[config.mk]
export PLATFORM = ihp-sg13g2
export DESIGN_NAME = fifo_uart_tx
export DESIGN_NICKNAME = d
export VERILOG_FILES = /design/src/rtl/fifo_uart_tx.sv
export SDC_FILE = /design/constraint.sdc
export NUM_CORES = 1
export LEC_CHECK = 0
export ABC_AREA = 1
export BUFFER_PORTS_ARGS = -buffer_cell sg13g2_buf_2
export CORE_AREA = 20 20 89 92
export DETAILED_ROUTE_END_ITERATION = 6
export DIE_AREA = 0 0 109 112
export SLEW_MARGIN = 20
export SYNTH_ARGS = -nofsm -noshare
export SYNTH_HDL_FRONTEND = slang
export SYNTH_SLANG_ARGS = --single-unit
[constraint.sdc]
create_clock -name clk -period 1.3 [get_ports clk]
set_input_delay 0.065 -clock clk [delete_from_list [all_inputs] [get_ports clk]]
set_output_delay 0.065 -clock clk [all_outputs]
set_load 0.005 [all_outputs]
[src/rtl/fifo_uart_tx.sv]
// fifo_uart_tx
//   Pops bytes from an 8-bit single-clock FIFO and serialises each one as a
//   UART frame on tx: start bit, 8 data bits LSB first, optional even parity,
//   then one or two stop bits.
//
// Parameters
//   CLKS_PER_BIT  clk cycles per serial bit (>= 2)
//   PARITY_EN     1 inserts an even-parity bit after the data bits
//   STOP_BITS     number of stop bits (1 or 2)
//
// Ports
//   clk           system clock, rising edge
//   rst           asynchronous reset, active low
//   fifo_empty    FIFO empty flag (sampled only while idle)
//   fifo_data     FIFO read data, valid the cycle after fifo_read_en
//   fifo_read_en  one-cycle pop request
//   tx            registered serial output, idles high
//   busy          high from the pop cycle through the last stop-bit cycle
//   frame_done    one-cycle pulse on the final stop-bit cycle
module fifo_uart_tx #(
  parameter int CLKS_PER_BIT = 16,
  parameter int PARITY_EN    = 0,
  parameter int STOP_BITS    = 1
) (
  input  logic       clk,
  input  logic       rst,
  input  logic       fifo_empty,
  input  logic [7:0] fifo_data,
  output logic       fifo_read_en,
  output logic       tx,
  output logic       busy,
  output logic       frame_done
);

  localparam int CW = (CLKS_PER_BIT > 1) ? $clog2(CLKS_PER_BIT) : 1;
  localparam logic [CW-1:0] CNT_LAST  = CW'(CLKS_PER_BIT - 1);
  localparam logic [2:0]    STOP_LAST = 3'(STOP_BITS - 1);

  typedef enum logic [2:0] {
    IDLE,
    WAIT,
    START,
    DATA,
    PARITY,
    STOP
  } state_t;

  state_t        state, state_n;
  logic [CW-1:0] cnt, cnt_n;
  logic [2:0]    bit_cnt, bit_cnt_n;
  logic [7:0]    shreg, shreg_n;
  logic          parity, parity_n;
  logic          tx_d;
  logic          cnt_last;

  assign cnt_last = (cnt == CNT_LAST);

  always_ff @(posedge clk or negedge rst) begin
    if (!rst) begin
      state   <= IDLE;
      cnt     <= '0;
      bit_cnt <= '0;
      shreg   <= '0;
      parity  <= 1'b0;
      tx      <= 1'b1;
    end else begin
      state   <= state_n;
      cnt     <= cnt_n;
      bit_cnt <= bit_cnt_n;
      shreg   <= shreg_n;
      parity  <= parity_n;
      tx      <= tx_d;
    end
  end

  always_comb begin
    state_n      = state;
    cnt_n        = cnt;
    bit_cnt_n    = bit_cnt;
    shreg_n      = shreg;
    parity_n     = parity;
    fifo_read_en = 1'b0;
    frame_done   = 1'b0;

    case (state)
      IDLE: begin
        // Gated by rst so no pop request escapes while reset is held.
        if (!fifo_empty && rst) begin
          fifo_read_en = 1'b1;
          state_n      = WAIT;
        end
      end

      WAIT: begin
        shreg_n   = fifo_data;
        parity_n  = ^fifo_data;
        cnt_n     = '0;
        bit_cnt_n = '0;
        state_n   = START;
      end

      START: begin
        if (cnt_last) begin
          cnt_n     = '0;
          bit_cnt_n = '0;
          state_n   = DATA;
        end else begin
          cnt_n = cnt + CW'(1);
        end
      end

      DATA: begin
        if (cnt_last) begin
          cnt_n   = '0;
          shreg_n = {1'b0, shreg[7:1]};
          if (bit_cnt == 3'd7) begin
            bit_cnt_n = '0;
            state_n   = (PARITY_EN != 0) ? PARITY : STOP;
          end else begin
            bit_cnt_n = bit_cnt + 3'd1;
          end
        end else begin
          cnt_n = cnt + CW'(1);
        end
      end

      PARITY: begin
        if (cnt_last) begin
          cnt_n     = '0;
          bit_cnt_n = '0;
          state_n   = STOP;
        end else begin
          cnt_n = cnt + CW'(1);
        end
      end

      STOP: begin
        // bit_cnt counts stop bits so the baud counter stays CLKS_PER_BIT wide.
        if (cnt_last) begin
          cnt_n = '0;
          if (bit_cnt == STOP_LAST) begin
            frame_done = 1'b1;
            bit_cnt_n  = '0;
            state_n    = IDLE;
          end else begin
            bit_cnt_n = bit_cnt + 3'd1;
          end
        end else begin
          cnt_n = cnt + CW'(1);
        end
      end

      default: begin
        state_n = IDLE;
        cnt_n   = '0;
      end
    endcase
  end

  // tx is the registered line level of the state entered next cycle, so the
  // output flop flips exactly at the state/bit boundary.
  always_comb begin
    tx_d = 1'b1;
    case (state_n)
      START:   tx_d = 1'b0;
      DATA:    tx_d = shreg_n[0];
      PARITY:  tx_d = parity_n;
      default: tx_d = 1'b1;
    endcase
  end

  assign busy = (state != IDLE) || fifo_read_en;

endmodule

==> results of run 1 <==
[per-layer routing]
metal   part of all wire, %  global-route usage (%)  vias to the layer above
Metal1                    -                       -                      512
Metal2                   55                    11.5                      408
Metal3                   45                    6.65                       12
Metal4                 0.78                       0                        0
Metal5                    0                       0                        -
[flip-flops by register name (all words and copies together) (netlist names)]
name,cells
state,3
shreg,8
parity,1
bit_cnt,3
cnt,4
tx,1
[stage by stage]
stage | worst slack, ns | instances
2_1_floorplan | 0.368 | 139
5_1_grt | 0.0261 | 163
6_report | 0.177 | 163
3_3_place_gp | 0.220 | 158
3_5_place_dp | 0.203 | 158
4_1_cts | 0.178 | 163
[how the worst max path moves through the flow]
stage	from	cells after the start	to	slack, ns
2_1_floorplan	state[2]	8	tx	0.37
3_3_place_gp	state[2]	8	tx	0.22
3_5_place_dp	state[2]	8	tx	0.20
4_1_cts	state[2]	8	tx	0.18
5_1_grt	state[2]	8	tx	0.03
6_report	state[2]	8	tx	0.18
[cells by family after synthesis]
group / Yosys count / share of synthesized area, %
compound gates: 26 / 12.2
simple gates: 58 / 25.2
xor+xnor: 10 / 7.07
buf+inv: 25 / 7.78
flops: 20 / 47.8
[critical path: cells and delay by family, from the launching register on]
kind / cells / cell delay [ns]
XOR/XNOR: 1 / 0.22
flip-flops: 1 / 0.28
AND/OR/NAND/NOR: 7 / 0.52
[power groups by stage]
stage               Sequential, mW  Clock [mW]  Combinational, mW
floorplan                    0.844           0             0.0388
global placement             0.844           0             0.0684
detailed placement           0.845           0             0.0699
CTS                          0.831       0.211             0.0709
global route                 0.830       0.238             0.0800
finish                       0.831       0.204             0.0699
[final cells by class]
| cell class | count | area [um2] |
|---|---|---|
| clock buffers | 5 | 45.4 |
| fillers | 281 | 2410 |
| inverters | 25 | 160 |
| multi-input cells | 94 | 913 |
| flip-flops and latches | 20 | 980 |
| repair buffers | 19 | 163 |
[cell usage after synthesis, drive strengths merged]
cell type | number | area share (%)
nand2 | 27 | 11
inv | 25 | 7.8
dfrbpq | 20 | 48
o21ai | 13 | 5.7
nand3 | 10 | 4.4
nor2 | 9 | 3.7
a21oi | 6 | 2.7
a22oi | 6 | 3.2
xnor2 | 6 | 4.2
nor2b | 4 | 1.8
nor3 | 4 | 2.5
xor2 | 4 | 2.8
nand2b | 2 | 0.88
a21o | 1 | 0.62
and2 | 1 | 0.44
nand4 | 1 | 0.53
==> key figures, run 1 <==
Outcome
  • Status: finished, final reports clean

Route
  • Drt wl/cell: 21.2 um
  • Routed length on Metal4: between 20 and 30 um
  • Wl on Metal2: between 1.5 and 2 mm
  • Drc violations: 0
  • Metal3 WL post-DR: around 1.5 mm
  • First-pass iteration count of the detailed router: 4
  • WL final: about 3.5 mm
  • Post-route ant nets: 0
  • Initial DRC count: 35
  • Drt via density: 5.72
  • Via count: 932

CTS
  • Worst-Skew Late Latency: around 0.19 ns
  • CTS tree: built
  • Post-cts resize count: 0
  • H-tree levels: 2
  • Postcts setup bufs: 0
  • Clock buffer depth: 2
  • Total CTS buffers: 5
  • CTS clock-pin slew for the worst setup and hold paths: about 0.060 ns
  • Hold Buf Count CTS: 0
  • Clk sinks: 20
  • Clock root cell: buf_2

Critical path
  • Slowest-stage cell, CP: dfrbpq_1
  • Largest stage delay on the critical path: 0.28 ns
  • Worst-path fanout max: 6
  • CP Launch Type: register
  • CP cell instances: xor2_1, nand2_1, nor2_1, nor2_1, nand2_2, nor2b_1, nand3_1, nand2_2
  • Worst R2R End: tx
  • CP Class: register to register
  • Reg2reg path depth: 8
  • CP required: around 1.4 ns
  • Critical Path AT: about 1.2 ns
  • R2R setup slack: 0.18 ns
  • CP endpoint kind: register
  • Reg2reg start: state[2]

Pwr
  • Logic pwr share: 6.3%
  • Total power divided by cell area: 489 nW/um2
  • Internal Power: 0.937 mW
  • Switch Pwr: 0.169 mW
  • Leakage: between 150 and 200 nW
  • Power Total: ~1.1 mW
  • Worst vdd ir: 3.23 mV
  • Switching share of power: 15.3%
  • Clock power frac: a little under a fifth
  • Sequential Power Share: ~75%

Place
  • Post-DP HPWL: ~2.8 mm
  • PortBufs: 14
  • Dpl cell area: ~2200 um2
  • Routability congestion estimate: 0.496

Die
  • Initial core utilization: 43.9%
  • Row cnt: 18
  • CORE AREA: around 4700 um2
  • Die area: 12200 um2
  • Die height: about 110 um
  • Die X: 109 um
  • Tap cells: 0
  • I/O pins: 15

GRT
  • First-pass GRT wire length: approximately 5.7 mm
  • Vias in the first global route: about 950
  • GRT overflow: 0
  • GRT Total Usage: 4.35%
  • Pin count of the biggest net entering global routing: 9
  • Antenna violations before repair: 0

Timing
  • Slew HR: about nine tenths
  • RSZ-0062 raised after global routing: false
  • Hold Violations, Final: 0
  • Final Critical Period: 1.12 ns
  • Setup-failing EPs final: 0
  • Worst hold margin: ~0.054 ns
  • Worst Max-Slew Pin Slew: about 0.25 ns
  • Clock Skew: around 0.0076 ns
  • FMAX: 891 MHz
  • Slew Limit Fails: 0
  • Fin Setup TNS: 0 ns
  • Fin crit share: a little under nine tenths
  • Pins over their fanout limit: 0

Run
  • Max Cap Violations: 0

Layout
  • Share of layout cells above drive strength 1: between 20% and 30%
  • N_diodes: 0
  • Area Growth Syn to Fin: 10.2%
  • Leading cell types in the layout, fill and taps excluded: inv_1 (20), dfrbpq_1 (20), nand2_1 (19), buf_2 (19), o21ai_1 (13)
  • Nets@finish: 176
  • Fin util: roughly half
  • Finished Cell Area: approximately 2300 um2

Yosys
  • Mapped Nets: 150
  • Register bit count reported by yosys: 20
  • Post-synthesis cell type count: 21
  • Mapped Area: between 2000 and 2500 um2
  • Syn Area/Cell: 14.8 um2
  • Ys Warns: 1
  • Post-Syn Instances: 139
  • Post-synthesis sequential area ratio: 47.8%

Min path
  • Cells on Worst Hold Path: 3
  • Hold Crit Class: primary input to register
  • Startpoint of the worst hold path: fifo_data[7]
  • Endpoint, Worst Hold: shreg[7]
Power figures use the tool's default switching activity.
==> run 2: changes to the inputs <==
--- a/config.mk
+++ b/config.mk
@@ -7,9 +7,10 @@
 export LEC_CHECK = 0
 export ABC_AREA = 1
 export BUFFER_PORTS_ARGS = -buffer_cell sg13g2_buf_2
-export CORE_AREA = 20 20 89 92
+export CORE_AREA = 20 20 86 89
 export DETAILED_ROUTE_END_ITERATION = 6
-export DIE_AREA = 0 0 109 112
+export DIE_AREA = 0 0 106 109
+export PLACE_DENSITY = 0.69
 export SLEW_MARGIN = 20
 export SYNTH_ARGS = -nofsm -noshare
 export SYNTH_HDL_FRONTEND = slang
==> run 2 against run 1 <==
- routed wire length up 4.0%
- combinational power increased by 0.7%
- register-to-register slack got worse by 0.02 ns
- highest routed layer is now Metal5
==> key figures, run 2 (synthesis results as in run 1) <==
Layout
  • Share of layout cells above drive strength 1: 22.7% (unchanged)
  • Nets@finish: 176 (unchanged)
  • Max reg flops: 8 (unchanged)
  • N_diodes: 0 (unchanged)
  • Area Growth Syn to Fin: 10.2% (unchanged)
  • Fin util: 53.5% (was 48.4%)
  • Filler cells: 243 (was 281)
  • Non-Filler Instances: 163 (unchanged)
  • Most flop-heavy register: shreg (unchanged)
  • Registers with the most flip-flops: shreg (8), cnt (4) (unchanged)
  • Leading cell types in the layout, fill and taps excluded: inv_1 (20), dfrbpq_1 (20), nand2_1 (19), buf_2 (19), o21ai_1 (13) (unchanged)

CTS
  • Clock buffer depth: 2 (unchanged)
  • CTS clock-pin slew for the worst setup and hold paths: 0.06 ns (about the same)
  • Worst-Skew Late Latency: 0.19 ns (about the same)
  • Clk sinks: 20 (unchanged)
  • Clock root cell: buf_2 (unchanged)
  • Postcts setup bufs: 0 (unchanged)
  • CTS tree: built (unchanged)
  • H-tree levels: 2 (unchanged)
  • Post-cts resize count: 0 (unchanged)
  • Hold Buf Count CTS: 0 (unchanged)
  • Total CTS buffers: 5 (unchanged)

Timing
  • Final Critical Period: 1.15 ns (was 1.12 ns)
  • Fin crit share: 88.2% (was 86.4%)
  • Fin Setup TNS: 0 ns (unchanged)
  • Clock Skew: 0.00366 ns (was 0.00763 ns)
  • Slew Limit Fails: 0 (unchanged)
  • Hold Violations, Final: 0 (unchanged)
  • Setup-failing EPs final: 0 (unchanged)
  • RSZ-0062 raised after global routing: false (unchanged)
  • Pins over their fanout limit: 0 (unchanged)
  • Worst Max-Slew Pin Slew: 0.256 ns (was 0.253 ns)
  • FMAX: 872 MHz (was 891 MHz)
  • Worst hold margin: 0.0721 ns (was 0.0537 ns)
  • Slew HR: 89.8% (was 89.9%)

Critical path
  • CP endpoint kind: register (unchanged)
  • CP Launch Type: register (unchanged)
  • Slowest-stage cell, CP: dfrbpq_1 (unchanged)
  • Largest stage delay on the critical path: 0.28 ns (about the same)
  • CP cell instances: xor2_1, nand2_1, nor2_1, nor2_1, nand2_2, nor2b_1, nand3_1, nand2_2 (unchanged)
  • CP required: 1.38 ns (about the same)
  • CP Class: register to register (unchanged)
  • Worst-path fanout max: 6 (unchanged)
  • Critical Path AT: 1.23 ns (was 1.20 ns)

Die
  • Row cnt: 17 (was 18)
  • Initial core utilization: 48.6% (was 43.9%)
  • Die height: 109 um (was 112 um)
  • CORE AREA: 4230 um2 (was 4670 um2)
  • Die X: 106 um (was 109 um)
  • Tap cells: 0 (unchanged)
  • Die area: 11600 um2 (was 12200 um2)
  • I/O pins: 15 (unchanged)

Route
  • Initial DRC count: 40 (was 35)
  • Via count: 950 (was 932)
  • Post-route ant nets: 0 (unchanged)
  • Drc violations: 0 (unchanged)
  • First-pass iteration count of the detailed router: 4 (unchanged)
  • Drt via density: 5.83 (was 5.72)
  • WL final: 3.60 mm (was 3.46 mm)
  • Drt wl/cell: 22.1 um (was 21.2 um)

Pwr
  • Total power divided by cell area: 490 nW/um2 (was 489 nW/um2)
  • Worst vdd ir: 2.64 mV (was 3.23 mV)
  • Leakage: 133 nW (was 161 nW)

Place
  • Post-DP HPWL: 2.87 mm (was 2.81 mm)
  • Routability congestion estimate: 0.466 (was 0.496)
  • PortBufs: 14 (unchanged)
  • # placed instances: 158 (unchanged)

GRT
  • First-pass GRT wire length: 6.06 mm (was 5.73 mm)
  • Antenna violations before repair: 0 (unchanged)
  • GRT overflow: 0 (unchanged)
  • Vias in the first global route: 991 (was 946)
  • Pin count of the biggest net entering global routing: 9 (unchanged)
  • GRT Total Usage: 4.76% (was 4.35%)

Min path
  • Hold Crit Class: primary input to register (unchanged)

Outcome
  • Status: finished, final reports clean (unchanged)

Run
  • Max Cap Violations: 0 (unchanged)
-- run 2: cell counts in the layout (fill, tap and decap cells not counted) --
Identical to the previous run, type by type.
-- run 2: routing by layer --
metal | vias up | wire length (um) | global-route usage, %
Metal4 | 2 | 50 | 0
Metal1 | 510 | - | -
Metal5 | - | 7 | 0
Metal2 | 422 | 2030 | 12.5
Metal3 | 16 | 1510 | 7.10
-- run 2: final timing paths --
path	from	end	slack, ns	cells past startpoint
worst max-delay path	state[2]	tx	0.15	8
worst min-delay path	fifo_data[7]	shreg[7]	0.07	3
worst max register to register	state[2]	tx	0.15	8
worst min register to register	shreg[7]	shreg[7]	0.30	2
max in group asynchronous	rst	shreg[6]	0.71	3
min in group asynchronous	rst	tx	0.30	2
-- run 2: cell type report --
cell class,instances,area [um2],share of cell area [%]
clock buffers,5,45.4,2.01
multi-input cells,94,913,40.4
inverters,25,160,7.06
flip-flops and latches,20,980,43.3
repair buffers,19,163,7.22
-- run 2: stage by stage --
step,area (um2),setup slack [ns],power [mW]
finish,2260,0.153,1.11
detailed placement,2220,0.196,0.914
global placement,2220,0.236,0.912
floorplan,2050,0.368,0.882
global route,2260,0.0415,1.15
CTS,2260,0.171,1.12
-- run 2: power breakdown --
part	switching [mW]	total (mW)	internal (mW)
clock network	0.130	0.206	0.0766
registers	0.00393	0.831	0.827
logic	0.0373	0.0704	0.0331
-- run 2: worst max-delay path, delay by kind of cell, from the launching register on --
kind                      cells  cell delay, ns
DFF                           1            0.28
and+or+nand+nor               7            0.53
xor gates and xnor gates      1            0.23
==> run 3: changes to the inputs <==
==> constraint.sdc (replaced) <==
create_clock -name clk -period 1.5 [get_ports clk]
set_input_delay 0.075 -clock clk [delete_from_list [all_inputs] [get_ports clk]]
set_output_delay 0.075 -clock clk [all_outputs]
set_load 0.005 [all_outputs]
==> run 3 against run 2 <==
- final area shrank 0.64%
- worst setup slack gained 0.18 ns
- count of clock-buffer cells in the layout is the same
- via count shrank 2.1%
- sequential power shrank 13%
- register-to-register slack gained 0.18 ns
- critical path depth grew 2
==> key figures, run 3 (synthesis results as in run 1) <==
Outcome
  • Status: finished, final reports clean (unchanged)

GRT
  • Pin count of the biggest net entering global routing: 9 (unchanged)
  • Vias in the first global route: 958 (was 991)
  • GRT overflow: 0 (unchanged)
  • First-pass GRT wire length: 5.59 mm (was 6.06 mm)
  • GRT Total Usage: 4.35% (was 4.76%)
  • Antenna violations before repair: 0 (unchanged)

Timing
  • Worst Max-Slew Pin Slew: 0.262 ns (was 0.256 ns)
  • RSZ-0062 raised after global routing: false (unchanged)
  • Worst Slack Setup Final: 0.336 ns (was 0.153 ns)
  • Clock Skew: 0.00759 ns (was 0.00366 ns)
  • Slew HR: 89.5% (was 89.8%)
  • Pins over their fanout limit: 0 (unchanged)
  • Fin crit share: 77.6% (was 88.2%)
  • Slew Limit Fails: 0 (unchanged)
  • FMAX: 859 MHz (was 872 MHz)
  • Fin Setup TNS: 0 ns (unchanged)
  • Hold Violations, Final: 0 (unchanged)
  • Final Critical Period: 1.16 ns (was 1.15 ns)
  • Worst hold margin: 0.0726 ns (was 0.0721 ns)
  • Setup-failing EPs final: 0 (unchanged)

Critical path
  • CP endpoint kind: register (unchanged)
  • CP Class: register to register (unchanged)
  • Reg2reg path depth: 10 (was 8)
  • Most common cell on crit path: nand2_2
  • Critical Path AT: 1.24 ns (was 1.23 ns)
  • CP Launch Type: register (unchanged)
  • Slowest-stage cell, CP: dfrbpq_1 (unchanged)
  • CP cell instances: inv_4, nand3_1, inv_4, buf_1, nor2_2, nand2_2, nand2_2, nand2_2, nand2_2, nand2_2 (was xor2_1, nand2_1, nor2_1, nor2_1, nand2_2, nor2b_1, nand3_1, nand2_2)
  • Worst-path fanout max: 8 (was 6)
  • Largest stage delay on the critical path: 0.26 ns (was 0.28 ns)
  • CP required: 1.57 ns (was 1.38 ns)

Die
  • Die height: 109 um (unchanged)
  • Row cnt: 17 (unchanged)
  • I/O pins: 15 (unchanged)
  • Die X: 106 um (unchanged)
  • Initial core utilization: 48.6% (unchanged)
  • CORE AREA: 4230 um2 (unchanged)
  • Tap cells: 0 (unchanged)
  • Die area: 11600 um2 (unchanged)

Route
  • Drt via density: 5.78 (was 5.83)
  • Drt wl/cell: 20.4 um (was 22.1 um)
  • Drc violations: 0 (unchanged)
  • Via count: 930 (was 950)
  • Post-route ant nets: 0 (unchanged)
  • Initial DRC count: 46 (was 40)
  • WL final: 3.29 mm (was 3.60 mm)
  • First-pass iteration count of the detailed router: 4 (unchanged)

CTS
  • CTS clock-pin slew for the worst setup and hold paths: 0.06 ns (about the same)
  • Clk sinks: 20 (unchanged)
  • Hold Buf Count CTS: 0 (unchanged)
  • Worst-Skew Late Latency: 0.19 ns (about the same)
  • Post-cts resize count: 0 (unchanged)
  • Clock root cell: buf_2 (unchanged)
  • H-tree levels: 2 (unchanged)
  • Clock buffer depth: 2 (unchanged)
  • Total CTS buffers: 5 (unchanged)
  • CTS tree: built (unchanged)
  • Postcts setup bufs: 0 (unchanged)

Place
  • Post-DP HPWL: 2.68 mm (was 2.87 mm)
  • Pre-CTS WS: 0.377 ns (was 0.196 ns)
  • PortBufs: 14 (unchanged)
  • # placed instances: 156 (was 158)
  • Routability congestion estimate: 0.466 (about the same)

Pwr
  • Total power divided by cell area: 426 nW/um2 (was 490 nW/um2)
  • Worst vdd ir: 5.23 mV (was 2.64 mV)
  • Leakage: 132 nW (was 133 nW)
  • Power Total: 0.956 mW (was 1.11 mW)

Layout
  • Leading cell types in the layout, fill and taps excluded: inv_1 (20), dfrbpq_1 (20), nand2_1 (19), buf_2 (19), o21ai_1 (13) (unchanged)
  • Area Growth Syn to Fin: 9.46% (was 10.2%)
  • Max reg flops: 8 (unchanged)
  • Most flop-heavy register: shreg (unchanged)
  • N_diodes: 0 (unchanged)
  • Nets@finish: 174 (was 176)
  • Share of layout cells above drive strength 1: 23.0% (was 22.7%)
  • Registers with the most flip-flops: shreg (8), cnt (4) (unchanged)
  • Non-Filler Instances: 161 (was 163)

Min path
  • Hold Crit Class: primary input to register (unchanged)
  • Cells on Worst Hold Path: 3 (unchanged)

Run
  • Max Cap Violations: 0 (unchanged)
run 3: cell types whose count changed in the layout (fill, tap and decap cells not counted):
cell   change
buf_1      -2
run 3: final timing paths:
check / start / endpoint / slack (ns)
worst max-delay path: state[2] / tx / 0.34
worst min-delay path: fifo_data[7] / shreg[7] / 0.07
worst max register to register: state[2] / tx / 0.34
worst min register to register: parity / parity / 0.31
max in group asynchronous: rst / cnt[0] / 1.08
min in group asynchronous: rst / shreg[7] / 0.12
run 3: cell type report:
class,count,area [um2]
sequential,20,980
inverter,25,160
clock buffer,5,45.4
multi-input combinational,94,913
timing repair buffer,17,149
fill,248,1980
run 3: routing by layer:
layer	routed length, um	share of wire [%]	GRT usage (%)
Metal4	50	1.5	0
Metal2	1840	56	11.2
Metal3	1400	43	6.72
Metal5	0	0	0
run 3: report_power, final:
part	internal (mW)	switching (mW)	total, mW
logic	0.0283	0.0308	0.0592
clock network	0.0664	0.111	0.177
registers	0.717	0.00347	0.720
total	0.811	0.145	0.956
run 3: through the flow:
step           utilization (%)  cell area, um2
2_1_floorplan                -            2050
3_3_place_gp              52.1            2200
3_5_place_dp              52.1            2200
4_1_cts                   53.2            2250
5_1_grt                   53.2            2250
6_report                  53.2            2250
run 3: worst max-delay path, delay by kind of cell, from the launching register on:
kind                   cells  cell delay (ns)
buffers and inverters      3             0.26
flip-flops                 1             0.26
AND/OR/NAND/NOR            7             0.53
